==> config.mk <==
export PLATFORM = ihp-sg13g2
export DESIGN_NAME = adc_spi_slave_3w
export DESIGN_NICKNAME = d
export VERILOG_FILES = /design/src/rtl/adc_spi_slave_3w.sv
export SDC_FILE = /design/constraint.sdc
export NUM_CORES = 1
export LEC_CHECK = 0
export BUFFER_PORTS_ARGS = -buffer_cell sg13g2_buf_2
export CORE_MARGIN = 22
export CORE_UTILIZATION = 57
export CTS_CLUSTER_DIAMETER = 120
export DETAILED_ROUTE_END_ITERATION = 10
export PLACE_DENSITY = 0.77
export SLEW_MARGIN = 20
export SYNTH_ARGS = -nofsm -noshare
export SYNTH_HDL_FRONTEND = slang
export SYNTH_SLANG_ARGS = --single-unit
==> constraint.sdc <==
create_clock -name clk -period 3.6 [get_ports clk]
set_input_delay 0.36 -clock clk [delete_from_list [all_inputs] [get_ports clk]]
set_output_delay 0.36 -clock clk [all_outputs]
set_load 0.005 [all_outputs]
==> src/rtl/adc_spi_slave_3w.sv <==
// ---------------------------------------------------------------------------
// adc_spi_slave_3w
//
// Three-wire SPI responder modelling an ADC configuration port. Frames arrive
// on a shared SDIO line: a 16-bit instruction (R/W bit, two ignored bits,
// 13-bit start address) followed by data bytes until chip select rises. Writes
// land in an internal 8-bit register file. Reads shift data back out on SDIO.
// The address decrements after every completed byte (streaming).
// All SPI inputs are asynchronous to clk and are oversampled.
//
// Ports
//   clk      : system clock, at least 8x the sck frequency
//   resetn   : asynchronous active-low reset
//   sck      : SPI clock, idle low, mode 0
//   csn      : chip select, active low
//   sdio_i   : SDIO value from the IOBUF
//   sdio_o   : SDIO drive value
//   sdio_oe  : SDIO output enable (1 drives the line)
//   wr_stb   : one-cycle pulse per committed register write
//   wr_addr  : address of the committed write
//   wr_data  : data of the committed write
//   rd_addr  : local read address
//   rd_data  : registered local read data (1-cycle latency)
// ---------------------------------------------------------------------------
module adc_spi_slave_3w #(
  parameter int          ADDR_BITS   = 4,
  parameter logic [7:0]  CHIP_ID     = 8'h05,
  parameter int          SYNC_STAGES = 2
) (
  input  logic                 clk,
  input  logic                 resetn,
  input  logic                 sck,
  input  logic                 csn,
  input  logic                 sdio_i,
  output logic                 sdio_o,
  output logic                 sdio_oe,
  output logic                 wr_stb,
  output logic [ADDR_BITS-1:0] wr_addr,
  output logic [7:0]           wr_data,
  input  logic [ADDR_BITS-1:0] rd_addr,
  output logic [7:0]           rd_data
);

  localparam int NUM_REGS = 1 << ADDR_BITS;

  typedef enum logic [1:0] {
    ST_IDLE,
    ST_INSTR,
    ST_DATA
  } state_t;

  state_t r_state;
  state_t w_nextState;

  logic [SYNC_STAGES-1:0] r_sckSync;
  logic [SYNC_STAGES-1:0] r_csnSync;
  logic [SYNC_STAGES-1:0] r_sdioSync;
  logic                   r_sckHist;
  logic                   r_csnHist;

  logic [3:0]           r_bitCnt;
  logic [2:0]           r_txCnt;
  logic [14:0]          r_shift;
  logic [7:0]           r_txByte;
  logic [12:0]          r_addr;
  logic                 r_rw;
  logic                 r_sdioO;
  logic                 r_sdioOe;
  logic                 r_wrStb;
  logic [ADDR_BITS-1:0] r_wrAddr;
  logic [7:0]           r_wrData;
  logic [7:0]           r_rdData;
  logic [7:0]           r_regs [NUM_REGS];

  logic       w_sck;
  logic       w_csn;
  logic       w_sdio;
  logic       w_sckRise;
  logic       w_sckFall;
  logic       w_csnFall;
  logic       w_inRange;
  logic       w_isId;
  logic       w_writable;
  logic [7:0] w_rxByte;
  logic [7:0] w_spiRead;
  logic [7:0] w_localRead;

  // The csn synchronizer and history reset low: after a reset with csn already
  // low no falling edge is seen, so a frame only starts once csn has been
  // high and then low again.
  always_ff @(posedge clk or negedge resetn) begin
    if (!resetn) begin
      r_sckSync  <= '0;
      r_csnSync  <= '0;
      r_sdioSync <= '0;
      r_sckHist  <= 1'b0;
      r_csnHist  <= 1'b0;
    end else begin
      r_sckSync  <= {r_sckSync[SYNC_STAGES-2:0], sck};
      r_csnSync  <= {r_csnSync[SYNC_STAGES-2:0], csn};
      r_sdioSync <= {r_sdioSync[SYNC_STAGES-2:0], sdio_i};
      r_sckHist  <= r_sckSync[SYNC_STAGES-1];
      r_csnHist  <= r_csnSync[SYNC_STAGES-1];
    end
  end

  assign w_sck     = r_sckSync[SYNC_STAGES-1];
  assign w_csn     = r_csnSync[SYNC_STAGES-1];
  assign w_sdio    = r_sdioSync[SYNC_STAGES-1];
  assign w_sckRise = w_sck & ~r_sckHist;
  assign w_sckFall = ~w_sck & r_sckHist;
  assign w_csnFall = ~w_csn & r_csnHist;

  // Addresses above the register file read as zero and ignore writes; the
  // chip-ID address is read-only.
  assign w_inRange   = (r_addr >> ADDR_BITS) == 13'd0;
  assign w_isId      = (r_addr == 13'd1);
  assign w_writable  = w_inRange & ~w_isId;
  assign w_rxByte    = {r_shift[6:0], w_sdio};
  assign w_spiRead   = !w_inRange ? 8'h00 :
                       w_isId     ? CHIP_ID : r_regs[r_addr[ADDR_BITS-1:0]];
  assign w_localRead = (rd_addr == ADDR_BITS'(1)) ? CHIP_ID : r_regs[rd_addr];

  always_ff @(posedge clk or negedge resetn) begin
    if (!resetn) begin
      r_state <= ST_IDLE;
    end else begin
      r_state <= w_nextState;
    end
  end

  always_comb begin
    w_nextState = r_state;
    case (r_state)
      ST_IDLE:  if (w_csnFall) w_nextState = ST_INSTR;
      ST_INSTR: if (w_sckRise && r_bitCnt == 4'd15) w_nextState = ST_DATA;
      ST_DATA:  w_nextState = ST_DATA;
      default:  w_nextState = ST_IDLE;
    endcase
    if (w_csn) begin
      w_nextState = ST_IDLE;
    end
  end

  // Read bytes are fetched on the first fall of each byte (r_txCnt == 0), so
  // the first fetch uses the instruction address and later ones see the
  // address already decremented by the previous byte's last rise.
  always_ff @(posedge clk or negedge resetn) begin
    if (!resetn) begin
      r_bitCnt <= '0;
      r_txCnt  <= '0;
      r_shift  <= '0;
      r_txByte <= '0;
      r_addr   <= '0;
      r_rw     <= 1'b0;
      r_sdioO  <= 1'b0;
      r_sdioOe <= 1'b0;
      r_wrStb  <= 1'b0;
      r_wrAddr <= '0;
      r_wrData <= '0;
      r_rdData <= '0;
      for (int i = 0; i < NUM_REGS; i++) begin
        r_regs[i] <= '0;
      end
    end else begin
      r_wrStb  <= 1'b0;
      r_rdData <= w_localRead;
      if (w_csn) begin
        r_bitCnt <= '0;
        r_txCnt  <= '0;
        r_sdioOe <= 1'b0;
      end else begin
        case (r_state)
          ST_INSTR: begin
            if (w_sckRise) begin
              r_shift <= {r_shift[13:0], w_sdio};
              if (r_bitCnt == 4'd15) begin
                r_rw     <= r_shift[14];
                r_addr   <= {r_shift[11:0], w_sdio};
                r_bitCnt <= '0;
                r_txCnt  <= '0;
              end else begin
                r_bitCnt <= r_bitCnt + 4'd1;
              end
            end
          end
          ST_DATA: begin
            if (w_sckRise) begin
              r_shift <= {r_shift[13:0], w_sdio};
              if (r_bitCnt == 4'd7) begin
                r_bitCnt <= '0;
                r_addr   <= r_addr - 13'd1;
                if (!r_rw && w_writable) begin
                  r_regs[r_addr[ADDR_BITS-1:0]] <= w_rxByte;
                  r_wrStb  <= 1'b1;
                  r_wrAddr <= r_addr[ADDR_BITS-1:0];
                  r_wrData <= w_rxByte;
                end
              end else begin
                r_bitCnt <= r_bitCnt + 4'd1;
              end
            end
            if (w_sckFall && r_rw) begin
              r_sdioOe <= 1'b1;
              if (r_txCnt == 3'd0) begin
                r_sdioO  <= w_spiRead[7];
                r_txByte <= {w_spiRead[6:0], 1'b0};
              end else begin
                r_sdioO  <= r_txByte[7];
                r_txByte <= {r_txByte[6:0], 1'b0};
              end
              r_txCnt <= r_txCnt + 3'd1;
            end
          end
          default: begin
            r_bitCnt <= '0;
            r_txCnt  <= '0;
          end
        endcase
      end
    end
  end

  assign sdio_o  = r_sdioO;
  assign sdio_oe = r_sdioOe;
  assign wr_stb  = r_wrStb;
  assign wr_addr = r_wrAddr;
  assign wr_data = r_wrData;
  assign rd_data = r_rdData;

endmodule

==> ihp-sg13g2_excerpts/config.mk <==
# From ihp-sg13g2/config.mk (excerpt)
# The design's config.mk overrides what is set with ?=.
export DONT_USE_CELLS += \
sg13g2_lgcp_1 \
sg13g2_sighold \
sg13g2_slgcp_1 \
sg13g2_dfrbp_2
export MIN_ROUTING_LAYER    ?= Metal2
export MAX_ROUTING_LAYER    ?= Metal5
==> ihp-sg13g2_excerpts/tech.lef <==
# From ihp-sg13g2/lef/sg13g2_tech.lef (excerpt)
LAYER Metal1
  TYPE ROUTING ;
  DIRECTION HORIZONTAL ;
  PITCH 0.42 ;
  WIDTH 0.16 ;
END Metal1
LAYER Metal2
  TYPE ROUTING ;
  DIRECTION VERTICAL ;
  PITCH 0.48 ;
  WIDTH 0.20 ;
END Metal2
LAYER Metal3
  TYPE ROUTING ;
  DIRECTION HORIZONTAL ;
  PITCH 0.42 ;
  WIDTH 0.20 ;
END Metal3
LAYER Metal4
  TYPE ROUTING ;
  DIRECTION VERTICAL ;
  PITCH 0.48 ;
  WIDTH 0.20 ;
END Metal4
LAYER Metal5
  TYPE ROUTING ;
  DIRECTION HORIZONTAL ;
  PITCH 0.42 ;
  WIDTH 0.20 ;
END Metal5
# From ihp-sg13g2/lef/sg13g2_stdcell.lef (excerpt)
SITE CoreSite
  CLASS CORE ;
  SIZE 0.48 BY 3.78 ;
END CoreSite
==> ihp-sg13g2_excerpts/setRC.tcl <==
# From ihp-sg13g2/setRC.tcl (excerpt)
# Resistance in kohm and capacitance in pF, per um of wire. Final timing uses extracted values instead.
set_layer_rc -layer Metal2 -resistance 2.53519E-03 -capacitance 1.69121E-04
set_layer_rc -layer Metal3 -resistance 1.54329E-03 -capacitance 1.82832E-04
set_layer_rc -layer Metal4 -resistance 6.31424E-04 -capacitance 1.66454E-04
set_layer_rc -layer Metal5 -resistance 6.84051E-04 -capacitance 8.57431E-05
set_wire_rc -signal -resistance 2.07259E-03 -capacitance 1.73072E-04
set_wire_rc -clock -resistance 2.48603E-03 -capacitance 1.44812E-04
==> ihp-sg13g2_excerpts/cells.lib <==
/* Excerpt of the cell library that the flow read, with its values unchanged. Cells: for some kinds
   of gate, the type with the most total area after synthesis of the first run. Some cells of the
   worst setup path after layout of the first run are included. Delay tables are given for some arcs
   of that path. Everything else is left out. */
/* ihp-sg13g2/lib/sg13g2_stdcell_typ_1p20V_25C.lib */
library (sg13g2_stdcell_typ_1p20V_25C) {
  delay_model : table_lookup;
  capacitive_load_unit (1,pf);
  leakage_power_unit : "1pW";
  time_unit : "1ns";
  voltage_unit : "1V";
  nom_temperature : 25;
  nom_voltage : 1.2;
  operating_conditions (sg13g2_stdcell_typ_1p20V_25C) {
    process : 1;
    temperature : 25;
    voltage : 1.2;
  }
  lu_table_template (TIMING_DELAY_7x7ds1) {
    variable_1 : input_net_transition;
    variable_2 : total_output_net_capacitance;
  }
  cell (sg13g2_buf_1) {
    area : 7.2576;
    cell_leakage_power : 110.317;
    pin (X) {
      direction : "output";
      function : "A";
    }
    pin (A) {
      direction : "input";
      capacitance : 0.00226339;
    }
  }
  cell (sg13g2_dfrbpq_1) {
    area : 48.9888;
    cell_leakage_power : 510.516;
    pin (Q) {
      direction : "output";
      function : "IQ";
    }
    pin (CLK) {
      direction : "input";
      capacitance : 0.00276968;
    }
    pin (D) {
      direction : "input";
      capacitance : 0.00141962;
    }
    pin (RESET_B) {
      direction : "input";
      capacitance : 0.00508666;
    }
    ff (IQ,IQN) {
      clear : "RESET_B'";
      clocked_on : "CLK";
      next_state : "D";
    }
  }
  cell (sg13g2_mux2_1) {
    area : 18.144;
    cell_leakage_power : 246.339;
    pin (X) {
      direction : "output";
      function : "(!S*A0)+(S*A1)";
    }
    pin (A0) {
      direction : "input";
      capacitance : 0.00278055;
    }
    pin (A1) {
      direction : "input";
      capacitance : 0.00288461;
    }
    pin (S) {
      direction : "input";
      capacitance : 0.00505031;
    }
  }
  cell (sg13g2_nand4_1) {
    area : 10.8864;
    pin (Y) {
      direction : "output";
      function : "!(A*B*C*D)";
      timing () {
        related_pin : "B";
        timing_sense : negative_unate;
        timing_type : combinational;
        cell_fall (TIMING_DELAY_7x7ds1) {
          index_1 ("0.0186, 0.0966, 0.174, 0.3294, 0.6408, 1.263, 2.5074");
          index_2 ("0.001, 0.0234, 0.039, 0.0648, 0.108, 0.18, 0.3");
          values ( \
            "0.0712232, 0.249198, 0.371532, 0.573904, 0.912287, 1.4768, 2.41725", \
            "0.0971045, 0.281225, 0.404159, 0.607289, 0.945852, 1.51009, 2.45048", \
            "0.115536, 0.311595, 0.435433, 0.638403, 0.97753, 1.54208, 2.48256", \
            "0.142168, 0.366828, 0.495835, 0.701153, 1.0408, 1.60588, 2.54714", \
            "0.179651, 0.458491, 0.602686, 0.821321, 1.16821, 1.73442, 2.67545", \
            "0.235331, 0.597597, 0.774187, 1.02576, 1.4034, 1.98936, 2.93715", \
            "0.322433, 0.80121, 1.02814, 1.34115, 1.78887, 2.44142, 3.4374" \
          );
        }
      }
    }
    pin (A) {
      direction : "input";
      capacitance : 0.00287103;
    }
    pin (B) {
      direction : "input";
      capacitance : 0.00301034;
    }
    pin (C) {
      direction : "input";
      capacitance : 0.00302907;
    }
    pin (D) {
      direction : "input";
      capacitance : 0.00299934;
    }
  }
  cell (sg13g2_nor3_2) {
    area : 16.3296;
    pin (Y) {
      direction : "output";
      function : "!(A+B+C)";
      timing () {
        related_pin : "A";
        timing_sense : negative_unate;
        timing_type : combinational;
        cell_rise (TIMING_DELAY_7x7ds1) {
          index_1 ("0.0186, 0.0966, 0.174, 0.3294, 0.6408, 1.263, 2.5074");
          index_2 ("0.001, 0.0468, 0.078, 0.1296, 0.216, 0.36, 0.6");
          values ( \
            "0.0698204, 0.274513, 0.411829, 0.638429, 1.01783, 1.65016, 2.70379", \
            "0.0948904, 0.301871, 0.439684, 0.66699, 1.04692, 1.67923, 2.73304", \
            "0.109775, 0.323608, 0.461461, 0.688967, 1.06903, 1.70201, 2.75691", \
            "0.128533, 0.362803, 0.502901, 0.731004, 1.11134, 1.74478, 2.79978", \
            "0.149125, 0.428172, 0.57874, 0.814054, 1.19694, 1.83053, 2.88534", \
            "0.168562, 0.527175, 0.698296, 0.957682, 1.35908, 2.00138, 3.05584", \
            "0.199321, 0.666973, 0.881741, 1.18385, 1.63132, 2.31513, 3.39595" \
          );
        }
      }
    }
    pin (A) {
      direction : "input";
      capacitance : 0.00575969;
    }
    pin (B) {
      direction : "input";
      capacitance : 0.0057518;
    }
    pin (C) {
      direction : "input";
      capacitance : 0.00557185;
    }
  }
  cell (sg13g2_o21ai_1) {
    area : 9.072;
    cell_leakage_power : 126.64;
    pin (Y) {
      direction : "output";
      function : "!((A1+A2)*B1)";
    }
    pin (A1) {
      direction : "input";
      capacitance : 0.00337155;
    }
    pin (A2) {
      direction : "input";
      capacitance : 0.0033406;
    }
    pin (B1) {
      direction : "input";
      capacitance : 0.00320963;
    }
  }
}
# Use of the excerpt's cells after synthesis of the first run
[synth_cells_by_type]
columns = ["cell", "n", "area_um2"]
rows = [
  ["dfrbpq_1", 196, 9601.8],
  ["mux2_1", 166, 3011.9],
  ["buf_1", 51, 370.1],
  ["o21ai_1", 40, 362.9],
  ["nor3_2", 9, 147.0],
  ["nand4_1", 5, 54.4],
  ["other types (27)", 316, 4718.8],
  ["total", 783, 18267.0],
]

# Slew, load and delay along the final worst setup path of the first run
# With extracted wires. A load is pins plus wire; the timer also models wire resistance, so a delay can differ from the table's value at that load.
[layout_launch]
path_type = "flip-flop to flip-flop"
launch_clock_arrival_ns = 0.3731
[layout_path_arcs]
columns = ["cell", "arc", "edges", "input_wire_delay_ns", "input_slew_ns", "load_pF", "cell_delay_ns"]
rows = [
  ["dfrbpq_1", "CLK to Q", "rise to fall", 0.0000, 0.0258, 0.0203, 0.2047],
  ["nand3b_1", "A_N to Y", "fall to fall", 0.0003, 0.0699, 0.0236, 0.2356],
  ["nor4_2", "D to Y", "fall to rise", 0.0002, 0.2134, 0.0200, 0.2334],
  ["nand4_1", "B to Y", "rise to fall", 0.0003, 0.2348, 0.0082, 0.1928],
  ["buf_1", "A to X", "fall to fall", 0.0001, 0.1451, 0.0508, 0.2161],
  ["buf_1", "A to X", "fall to fall", 0.0006, 0.1620, 0.0525, 0.2250],
  ["nor3_2", "A to Y", "fall to rise", 0.0002, 0.1672, 0.0854, 0.4908],
  ["mux2_1", "S to X", "rise to fall", 0.0022, 0.5582, 0.0050, 0.2683],
]
[layout_capture]
t_arrival_ns = 2.4438
t_required_ns = 3.8527
setup_slack_ns = 1.4089

==> results of run 1 <==
-- routing by layer --
metal   routed length, um  part of all wire [%]  track usage [%]  up-vias
Metal1                  -                     -                -     3273
Metal2              18030                    51            23.87     3345
Metal3              15630                    45            15.06      229
Metal4               1369                   3.9           0.1807        5
Metal5                 40                  0.11                0        -
-- cells in the final DEF (no fill, tap or decap), drive strengths merged --
| cell | instances |
|---|---|
| nor2b | 11 |
| nor3 | 26 |
| nand3 | 8 |
| or3 | 7 |
| or4 | 5 |
| and2 | 7 |
| a221oi | 9 |
| nand2 | 21 |
| or2 | 5 |
| and3 | 1 |
| nor4 | 10 |
| nand2b | 12 |
| nand4 | 5 |
| xnor2 | 3 |
| o21ai | 40 |
| nor2 | 24 |
| a21oi | 37 |
| a21o | 15 |
| mux4 | 52 |
| a22oi | 11 |
| buf | 175 |
| inv | 27 |
| mux2 | 166 |
| dfrbpq | 196 |
| nand3b | 5 |
-- flip-flops by register name, indices dropped and copies added (netlist names), 2 cells and up --
register	count
wr_addr	4
r_txByte	7
r_state	2
r_sdioSync	2
r_sckSync	2
r_addr	13
r_shift	15
wr_data	8
r_bitCnt	4
r_txCnt	3
rd_data	8
r_regs	120
r_csnSync	2
-- report_power, final --
group          switching [mW]  total (mW)  internal, mW
Clock                   0.668        1.99          1.32
Combinational           0.134       0.210        0.0755
Sequential             0.0206        3.00          2.98
Total                   0.823        5.20          4.37
-- cell type report --
class                   count  area (um2)
clock inverters             4       21.77
fillers                  1414       11820
inverters                  23       125.2
flip-flops and latches    196        9602
clock buffers              49        1504
multi-input cells         480        7677
repair buffers            126       970.7
-- through the flow --
stage,util [%],setup slack (ns),cell area (um2)
after global placement,57.92,1.483,18370
after detailed placement,57.92,1.451,18370
after floorplan,-,2.240,18270
after CTS,62.73,1.415,19900
after global routing,62.73,1.272,19900
final,62.73,1.409,19900
-- worst register-to-register path, stage delays in order (launching register included) --
cell,delay (ns)
sg13g2_dfrbpq_1,0.20
sg13g2_nand3b_1,0.24
sg13g2_nor4_2,0.23
sg13g2_nand4_1,0.19
sg13g2_buf_1,0.22
sg13g2_buf_1,0.23
sg13g2_nor3_2,0.49
sg13g2_mux2_1,0.27
-- worst paths after layout --
check,start,end,slack [ns],cells after the start
setup reg to reg,r_sckHist$_DFF_PN0_,r_regs[42]$_DFFE_PN0P_,1.41,7
hold / removal,sdio_i,r_sdioSync[0]$_DFF_PN0_,0.07,1
setup / recovery,r_sckHist$_DFF_PN0_,r_regs[42]$_DFFE_PN0P_,1.41,7
max in group asynchronous,resetn,r_regs[100]$_DFFE_PN0P_,2.36,5
min in group asynchronous,resetn,r_regs[63]$_DFFE_PN0P_,0.22,1
hold reg to reg,r_csnSync[0]$_DFF_PN0_,r_csnSync[1]$_DFF_PN0_,0.19,0
-- cells by family (layout without fill, tap and decap cells) --
kind of cell | count (synthesis) | after routing | share of synthesized area (%)
mux | 218 | 218 | 27.33
flops | 196 | 196 | 52.56
simple gates | 147 | 147 | 8.214
compound gates | 112 | 112 | 6.235
buf+inv | 107 | 202 | 5.413
xor+xnor | 3 | 3 | 0.2384
==> metrics list, run 1 <==
- The run finished, with violations left.
* Violations in the final reports: fanout limit
- In this run the deepest clock path goes through 3 buffers.
- The number of max-fanout violations in the final report came to 1.
- Total track usage: 9.530%
- WP data required: 3.85 ns
- STA classifies the critical path startpoint as a flip-flop.
- In this run the worst path has a maximum fanout of 8.
- Layout Nets: 885
* Yosys warning count: 1
* Class of the tightest hold or removal check: primary input to flip-flop
* Count of distinct cell types in the synthesized netlist: 33
- Final setup TNS: 0 ns
- Worst hold margin: 0.06973 ns
* Max incr delay on CP: 0.49 ns
- Skew-Pair Late Insertion Delay: 0.38 ns
- Die area: 49740 um2
- The count of nets left with antenna violations once routing finished came out at 0.
- Post-cts repair resize count: 0
* Number of top-level pins: 32
* Lkg Pwr: 883.6 nW
* Ratio of routed vias to standard cells: 7.804
- The worst path needs 2.191 ns of the cycle, external delays included.
- After detailed routing, the average wire length per cell comes to 39.95 um.
- Dividing the synthesized area by the synthesized cell count gives 23.33 um2.
- TritonCTS built the clock tree.
* Final setup skew: 0.005556 ns
- Final routed wirelength across all metal layers: 35.07 mm
* Root buffer cell: sg13g2_buf_8
- Compared with the post-synthesis result, the final layout area differs by 8.939%.
- Peak supply drop: 4128 uV
- Data arrives at the worst endpoint at 2.44 ns.
- Slew at the pin with the worst max-slew slack: 0.8606 ns
- Maximum operating frequency: 456.4 MHz
* Total setup buffers inserted after CTS: 0
- The floorplan step set the die height to 223.0 um.
- The number of global-route vias before repair came to 7048.
- Counting the buffers created by CTS gives 49.
- Synthesized instance count: 783
- Together, buffers and inverters on the worst path number 2.
* Largest net degree at the start of global routing: 17
- The clock drives 196 sinks.
- In this run the tightest slew margin relative to its limit is 65.68%.
- Unrepaired setup endpoints after global routing: no
- After global routing the overflow that remains totals 0.
* Post-route clock period utilization: 60.86%
* Clock transition at the registers of the reported paths: 0.03 ns
- Number of H-tree levels: 5
- Most used flip-flop cell after synthesis: sg13g2_dfrbpq_1
- Total power: 5.198 mW
- The final hold violation count was 0.
* Flip-flop and latch count after synthesis: 196
- Worst path most repeated cell: sg13g2_buf_1
- Dividing total power by cell area gives a power density of 261.2 nW/um2.
* Routability-driven placement congestion ratio: 0.5011
- Number of antenna diodes: 0
- The detailed router finished its first iteration with 369 violations.
* Placed Instances: 825
* Area leader, netlist: sg13g2_dfrbpq_1
- Max cap viols: 0
- In the routed design, unresolved DRC markers number 0.
- Mapped Area: 18270 um2
* Kind of end point of the critical path: flip-flop
- The pre-antenna-repair detailed-routing pass consisted of 4 iterations.
* Floorplan Core Area: 31720 um2
- Final cell count without fillers: 878
* Initial antenna violation count: 0
- For this design, the slowest cell found on the critical path is sg13g2_nor3_2.
* Layout cell share with drive strength beyond 1: 11.16%
- sg13g2_dfrbpq_1 is the most common cell in the netlist.
* Largest cells by area after synthesis: sg13g2_dfrbpq_1 (53%), sg13g2_mux2_1 (16%), sg13g2_mux4_1 (11%)
* Tapcell count: 0
- The HPWL after detailed placement is 25.98 mm.
- Sequential area share after synthesis: 52.56%
- The die is 223.0 um wide.
* Wire length of the first global-routing pass: 53.22 mm
* Hold buffers post-CTS: 0
- Number of port buffers: 31
* Critical path cell sequence: nand3b_1, nor4_2, nand4_1, buf_1, buf_1, nor3_2, mux2_1
- Cell row count: 47
* Number of failing setup endpoints in the final timing report: 0
- The routed layout has 6852 vias.
- For this configuration, the core starts out at a cell density of 57.58%.
- In this design, the largest share of critical-path delay is due to simple AND/OR/NAND/NOR gates.
- When the netlist entered floorplanning its net count stood at 792.
- Most used standard cells in the synthesized netlist: sg13g2_dfrbpq_1 (196), sg13g2_mux2_1 (166), sg13g2_mux4_1 (52), sg13g2_buf_1 (51), sg13g2_o21ai_1 (40)
- Critical path type: flip-flop to flip-flop
- Fraction of synthesized cell area taken by the top area cell type: 52.56%
- Slew Limit Fails: 0
No activity file was read; power rests on OpenSTA's default activity.
==> run 2, diff against run 1 <==
--- a/config.mk
+++ b/config.mk
@@ -5,12 +5,13 @@
 export SDC_FILE = /design/constraint.sdc
 export NUM_CORES = 1
 export LEC_CHECK = 0
+export ABC_AREA = 1
 export BUFFER_PORTS_ARGS = -buffer_cell sg13g2_buf_2
 export CORE_MARGIN = 22
-export CORE_UTILIZATION = 57
+export CORE_UTILIZATION = 56
 export CTS_CLUSTER_DIAMETER = 120
 export DETAILED_ROUTE_END_ITERATION = 10
-export PLACE_DENSITY = 0.77
+export PLACE_DENSITY = 0.79
 export SLEW_MARGIN = 20
 export SYNTH_ARGS = -nofsm -noshare
 export SYNTH_HDL_FRONTEND = slang
==> constraint.sdc (replaced) <==
create_clock -name clk -period 1.99 [get_ports clk]
set_input_delay 0.199 -clock clk [delete_from_list [all_inputs] [get_ports clk]]
set_output_delay 0.199 -clock clk [all_outputs]
set_load 0.005 [all_outputs]
==> metrics list, run 2 <==
* Sequential area share after synthesis: 48.72%
- Metal3 wire length: 19.13 mm
- Largest registers: r_regs (120), r_shift (15), r_addr (13)
* Critical path launch point type: flip-flop
- After synthesis the netlist holds a flip-flop and latch count of 196.
* Total setup buffers inserted after CTS: 0
- STA classifies the critical path endpoint as a flip-flop.
* Routability-driven placement congestion ratio: 0.5273
- Average wire per cell in the routed design: 26.92 um
- Number of global-route vias before repair: 10002
* Root buffer cell: sg13g2_buf_8
* Class of the tightest hold or removal check: primary input to async pin
* Most used flip-flop cell after synthesis: sg13g2_dfrbpq_1
- Metal4 wire length: 2.658 mm
* CTS buffer count: 49
- The clock arrives with 0.005466 ns of skew.
- DRT Metal2 WL: 20.28 mm
- Crit-path slowest cell: sg13g2_dfrbpq_1
- The number of antenna diodes in the final layout is 0.
* Number of failing hold endpoints at the final stage: 0
- The completed layout was analyzed and its total power is 11.24 mW.
* Die Span X: 231.6 um
* Area added between synthesis and finish: 10.57%
* HPWL after detailed placement: 32.20 mm
* Yosys warning count: 1
* Mapped Area: 19710 um2
- Final Util: 62.85%
- Averaged over all synthesized cells, the footprint is 13.92 um2.
- Layout Nets: 1577
* Leading cell type by number of instances after synthesis: sg13g2_nand2_1
- The count of cells in the finished layout, fillers not included, comes to 1570.
* Lkg Pwr: 912.4 nW
* CP delay by family, top: simple AND/OR/NAND/NOR gates
- Buffers inserted to repair hold after CTS numbered 3.
- After clock tree synthesis, the clock-pin slew on the worst setup and hold paths is 0.03 ns.
- Max-fanout violation count: 1
- The placed instances occupy a cell area of 20220 um2.
- In the global route stage, Metal4 resource usage came out at 0.1545%.
* Register containing the most flip-flops in the final layout: r_regs
- For the finished layout, the period the worst path requires is 1.820 ns.
* Number of port buffers: 31
- Ratio of routed vias to standard cells: 6.480
- After routing, the total negative slack on setup checks comes to 0 ns.
* Post-cts repair resize count: 0
- The floorplan step set the die height to 231.6 um.
- In the finished design, the share of the clock period the worst path needs comes to 91.47%.
- Floorplan Core Area: 34670 um2
- After synthesis, the most frequently instantiated cells are sg13g2_nand2_1 (450), sg13g2_nand3_1 (204), sg13g2_dfrbpq_1 (196), sg13g2_nor2_1 (133), sg13g2_o21ai_1 (87).
* Arrival time reported for the critical path endpoint: 2.07 ns
* Commonest cells after routing, fill and taps aside: sg13g2_nand2_1 (450), sg13g2_nand3_1 (204), sg13g2_dfrbpq_1 (196)
* Critical path type: flip-flop to flip-flop
* Setup Slack @ Placement: 0.2370 ns
- Cell row count: 49
- Most frequent standard cell in the layout excluding fill and tap cells: sg13g2_nand2_1
- Global routing used 10.41% of the available tracks across all layers.
- TritonCTS built the clock tree.
- Largest net degree at the start of global routing: 17
- The number of antenna violations at the first check in global routing was 0.
- In the post-route analysis, the smallest setup slack over all paths is 0.1697 ns.
- Synthesized instance count: 1416
* Maximum clock path buffer count: 3
* Worst slew slack as a fraction of its limit: 85.50%
- For this block, the routed nets add up to 42.26 mm of wire.
- Counting every sink on the clock net gives 196.
- The largest total area in the synthesized netlist belongs to sg13g2_dfrbpq_1.
- Unrepaired setup endpoints after global routing: no
- In the post-synthesis netlist, the biggest area contributors are sg13g2_dfrbpq_1 (49%), sg13g2_nand2_1 (17%), sg13g2_nand3_1 (9.4%).
* Worst hold margin: 0.06425 ns
* Fin area: 21790 um2
- WP data required: 2.24 ns
- The initial utilization of the core area, before any placement, comes to 56.84%.
- Slew Limit Fails: 0
* Remaining routing DRC violations: 0
* Total buffers and inverters traversed by the critical path: 2
- Total via count in the routed design: 10173
- The die covers 53640 um2.
- Count of distinct cell types in the synthesized netlist: 25
* Slew at the pin with the worst max-slew slack: 0.3637 ns
- The count of nets left with antenna violations once routing finished came out at 0.
- Count of filler cells inserted in the layout: 1816
- Net count of the mapped netlist: 1425
- The worst-case IR drop observed on VDD is 14010 uV.
- Number of DRC markers in iteration 0: 618
- Walking the worst path, the cells encountered are nor2_1, nand2_1, nand3_1, nor2_2, nand2_2, nor2_1, buf_1, buf_1, nand3_1, nand2_1.
- Across the run, the number of max-cap violations was 0.
- Number of top-level pins: 32
- Pwr dens: 516.0 nW/um2
* Violations in the final reports: fanout limit
- The synthesized design devotes to its leading area cell type 48.72% of total area.
* Metal3 usage in global routing: 16.85%
* Wire length of the first global-routing pass: 66.60 mm
* Register Area: 9602 um2
* Number of failing setup endpoints in the final timing report: 0
* TritonRoute pass-1 iters: 6
- In this run the most used layer during global routing was Metal2.
- Maximum fanout along the worst path: 8
- Area of the multi-input gates: 8803 um2
- The H-tree generated during clock tree synthesis spans 5 levels.
* Grt total ovfl: 0
* Outcome: finished with violations
- The largest single stage delay on the critical path is 0.25 ns.
- Max FFs per register: 120
- Layout cell share with drive strength beyond 1: 7.197%
- For this run, the top clock speed supported by timing is 549.4 MHz.
- Skew-Pair Late Insertion Delay: 0.37 ns
- Global routing used 25.48% of the available Metal2 tracks.
* Tapcell count: 0
- Placed Instances: 1514
-- run 2: power by group --
group / total, mW / internal, mW / switching [mW]
registers: 5.72 / 5.59 / 0.128
logic: 1.90 / 0.486 / 1.41
clock network: 3.62 / 2.39 / 1.23
total: 11.2 / 8.47 / 2.77
-- run 2: layer usage --
metal   part of all wire [%]  vias to the layer above
Metal1                     -                     5047
Metal2                    48                     4674
Metal3                    45                      437
Metal4                   6.3                       15
Metal5                  0.45                        -
-- run 2: logic make-up (layout without fill, tap and decap cells) --
logic type      after synthesis  in the layout  synth area share [%]
buf+inv                     156            310                 6.619
xor+xnor                      3              3                0.2209
compound gates              163            163                 7.738
flops                       196            196                 48.72
simple gates                891            891                 36.06
mux                           7              7                0.6444
-- run 2: path summary, 6_finish.rpt --
kind / to / slack (ns) / depth (start not counted) / start
worst max-delay path: r_regs[42]$_DFFE_PN0P_ / 0.17 / 10 / r_addr[1]$_DFFE_PN0P_
worst min-delay path: r_regs[44]$_DFFE_PN0P_ / 0.06 / 1 / resetn
worst max register to register: r_regs[42]$_DFFE_PN0P_ / 0.17 / 10 / r_addr[1]$_DFFE_PN0P_
worst min register to register: r_csnSync[1]$_DFF_PN0_ / 0.19 / 0 / r_csnSync[0]$_DFF_PN0_
max in group asynchronous: r_regs[89]$_DFFE_PN0P_ / 1.20 / 4 / resetn
min in group clk: r_csnSync[1]$_DFF_PN0_ / 0.19 / 0 / r_csnSync[0]$_DFF_PN0_
-- run 2: cell type report --
| cell class | count | share of cell area [%] |
|---|---|---|
| clock buffers | 49 | 6.902 |
| clock inverters | 4 | 0.09991 |
| inverters | 60 | 1.524 |
| multi-input cells | 1064 | 40.40 |
| flip-flops and latches | 196 | 44.06 |
| repair buffers | 197 | 7.019 |
==> run 3, diff against run 2 <==
--- a/config.mk
+++ b/config.mk
@@ -8,10 +8,10 @@
 export ABC_AREA = 1
 export BUFFER_PORTS_ARGS = -buffer_cell sg13g2_buf_2
 export CORE_MARGIN = 22
-export CORE_UTILIZATION = 56
+export CORE_UTILIZATION = 57
 export CTS_CLUSTER_DIAMETER = 120
 export DETAILED_ROUTE_END_ITERATION = 10
-export PLACE_DENSITY = 0.79
+export PLACE_DENSITY = 0.77
 export SLEW_MARGIN = 20
 export SYNTH_ARGS = -nofsm -noshare
 export SYNTH_HDL_FRONTEND = slang
==> constraint.sdc (replaced) <==
create_clock -name clk -period 2.3 [get_ports clk]
set_input_delay 0.23 -clock clk [delete_from_list [all_inputs] [get_ports clk]]
set_output_delay 0.23 -clock clk [all_outputs]
set_load 0.005 [all_outputs]
==> metrics list, run 3 (synthesized netlist as in run 2, its figures left out) <==
* Skew-Pair Late Insertion Delay: 0.37 ns
- Max-fanout violation count: 1
* Cell row count: 49
* Area added between synthesis and finish: 10.53%
- WP data required: 2.55 ns
- Average wire per cell in the routed design: 27.95 um
* CTS buffer count: 49
- The largest registers in the layout are r_regs (120), r_shift (15), r_addr (13).
* Total via count in the routed design: 10243
- Clock tree from TritonCTS: done
* Critical path type: flip-flop to flip-flop
* Violations in the final reports: fanout limit
* Max cap viols: 0
- Slew at the pin with the worst max-slew slack: 0.4075 ns
* Slew Limit Fails: 0
- The root buffer cell chosen for the clock tree is sg13g2_buf_8.
* Final Util: 63.32%
- Post-cts repair resize count: 0
- For this configuration, the core starts out at a cell density of 57.29%.
* Commonest cells after routing, fill and taps aside: sg13g2_nand2_1 (450), sg13g2_nand3_1 (204), sg13g2_dfrbpq_1 (196)
* Post-route clock period utilization: 81.22%
- Maximum clock path buffer count: 3
* Die Span X: 230.0 um
* Number of routed nets with antenna violations: 0
- Summed over all failing endpoints, the final setup total negative slack is 0 ns.
- HPWL after detailed placement: 33.10 mm
* Largest net degree at the start of global routing: 17
* Vertical extent of the die: 230.0 um
* Layout cell share with drive strength beyond 1: 7.412%
* Fraction of power consumed by the clock network: 31.9%
- Worst slew slack as a fraction of its limit: 83.75%
- The library cell used most frequently in the layout, excluding fill and tap cells, is sg13g2_nand2_1.
- Summed over all layers, the routed wires come to 43.73 mm.
* Max FFs per register: 120
* Arrival time reported for the critical path endpoint: 2.12 ns
- Clock tree synthesis found a total of 196 sinks.
- Grt total ovfl: 0
* Critical path launch point type: flip-flop
- Routability-driven placement congestion ratio: 0.5004
* Die area: 52880 um2
- Wire length of the first global-routing pass: 67.72 mm
- Total track usage: 11.11%
- TritonRoute pass-1 iters: 5
- Tapcell count: 0
* Final period demand of the worst path: 1.868 ns
- Class of the tightest hold or removal check: primary input to async pin
- The number of antenna diodes in the final layout is 0.
- Across all setup checks in the final design, the least slack found is 0.4320 ns.
- Number of global-route vias before repair: 9877
* Ratio of routed vias to standard cells: 6.545
- VDD sags by at most 14730 uV.
- In this run switching power makes up 24.89% of total power.
* Number of failing setup endpoints in the final timing report: 0
* Pwr dens: 447.6 nW/um2
- Maximum fanout along the worst path: 8
* Number of H-tree levels: 5
- In this run the static leakage power is 897.8 nW.
* Clock transition at the registers of the reported paths: 0.03 ns
- Initial antenna violation count: 0
* Internal power contribution: 7.323 mW
- Maximum operating frequency: 535.3 MHz
- The net count of the finished layout is 1572.
* Outcome: finished with violations
* Kind of end point of the critical path: flip-flop
* Combinational cell fraction of total power: 17.4%
- Between clock sinks in the finished design, the worst skew comes to 0.008257 ns.
* Floorplan Core Area: 34410 um2
- For this run, design rule violations remaining after detail routing come to 0.
- For this block, the initial DRC count from the detailed router was 708.
- Register containing the most flip-flops in the final layout: r_regs
- 32 I/O pins were placed.
- Net switching power: 2.427 mW
* Sequential cell fraction of total power: 50.6%
* Number of port buffers: 31
- The final hold violation count came to 0.
* Unrepaired setup endpoints after global routing: no
* Setup Slack @ Placement: 0.4799 ns
run 3: cell types whose count changed in the layout (fill, tap and decap cells not counted), sizes merged:
cell,previous run,this run
buf,243,238
run 3: per-stage QoR:
stage	cell area (um2)	power, mW	hold WS, ns	instances
after floorplan	19710	6.009	0.1836	1416
after global placement	20210	6.587	0.1854	1509
after detailed placement	20210	6.624	0.1842	1509
after CTS	21790	9.724	0.07857	1565
after global routing	21790	10.06	0.07457	1565
final	21790	9.751	0.09227	1565
run 3: what timing repair did:
action | CTS | global route
hold buffers | 3 | 0
setup buffers | 0 | 0
endpoints found under the hold margin | 3 | 0
run 3: critical path: stages, from the launching register on:
cell	delay, ns
sg13g2_dfrbpq_1	0.20
sg13g2_nand2_2	0.11
sg13g2_nor2_2	0.13
sg13g2_nand3_1	0.15
sg13g2_nor2_2	0.09
sg13g2_nand2_2	0.20
sg13g2_nor2_1	0.40
sg13g2_buf_8	0.18
sg13g2_buf_1	0.14
sg13g2_nand3_1	0.09
sg13g2_nand2_1	0.06
run 3: worst paths after layout:
path                                         from                      to  slack (ns)  cells after the start
min in group clk           r_csnSync[0]$_DFF_PN0_  r_csnSync[1]$_DFF_PN0_        0.19                      0
hold / removal                             resetn  r_sckSync[0]$_DFF_PN0_        0.09                      1
setup / recovery           r_state[1]$_DFFE_PN0P_  r_regs[68]$_DFFE_PN0P_        0.43                     10
hold reg to reg            r_csnSync[0]$_DFF_PN0_  r_csnSync[1]$_DFF_PN0_        0.19                      0
setup reg to reg           r_state[1]$_DFFE_PN0P_  r_regs[68]$_DFFE_PN0P_        0.43                     10
max in group asynchronous                  resetn  r_regs[42]$_DFFE_PN0P_        1.34                      4
run 3: metal layers:
| metal | vias to the layer above | track usage (%) | wire [um] |
|---|---|---|---|
| Metal4 | 16 | 0.1353 | 2424 |
| Metal2 | 4751 | 27.12 | 20940 |
| Metal5 | - | 0.01994 | 138 |
| Metal1 | 5037 | - | - |
| Metal3 | 439 | 18.15 | 20240 |
run 3: power groups by stage:
stage | Combinational [mW] | Clock [mW] | Sequential [mW]
2_1_floorplan | 1.09 | 0 | 4.92
3_3_place_gp | 1.62 | 0 | 4.97
3_5_place_dp | 1.64 | 0 | 4.98
4_1_cts | 1.65 | 3.13 | 4.94
5_1_grt | 1.84 | 3.27 | 4.95
6_report | 1.70 | 3.11 | 4.94
run 3: cell type report:
type                       instances  area (um2)
fill                            1805       12620
sequential                       196        9602
multi-input combinational       1064        8803
timing repair buffer             192        1522
clock buffer                      49        1504
inverter                          60       332.0
clock inverter                     4       21.77
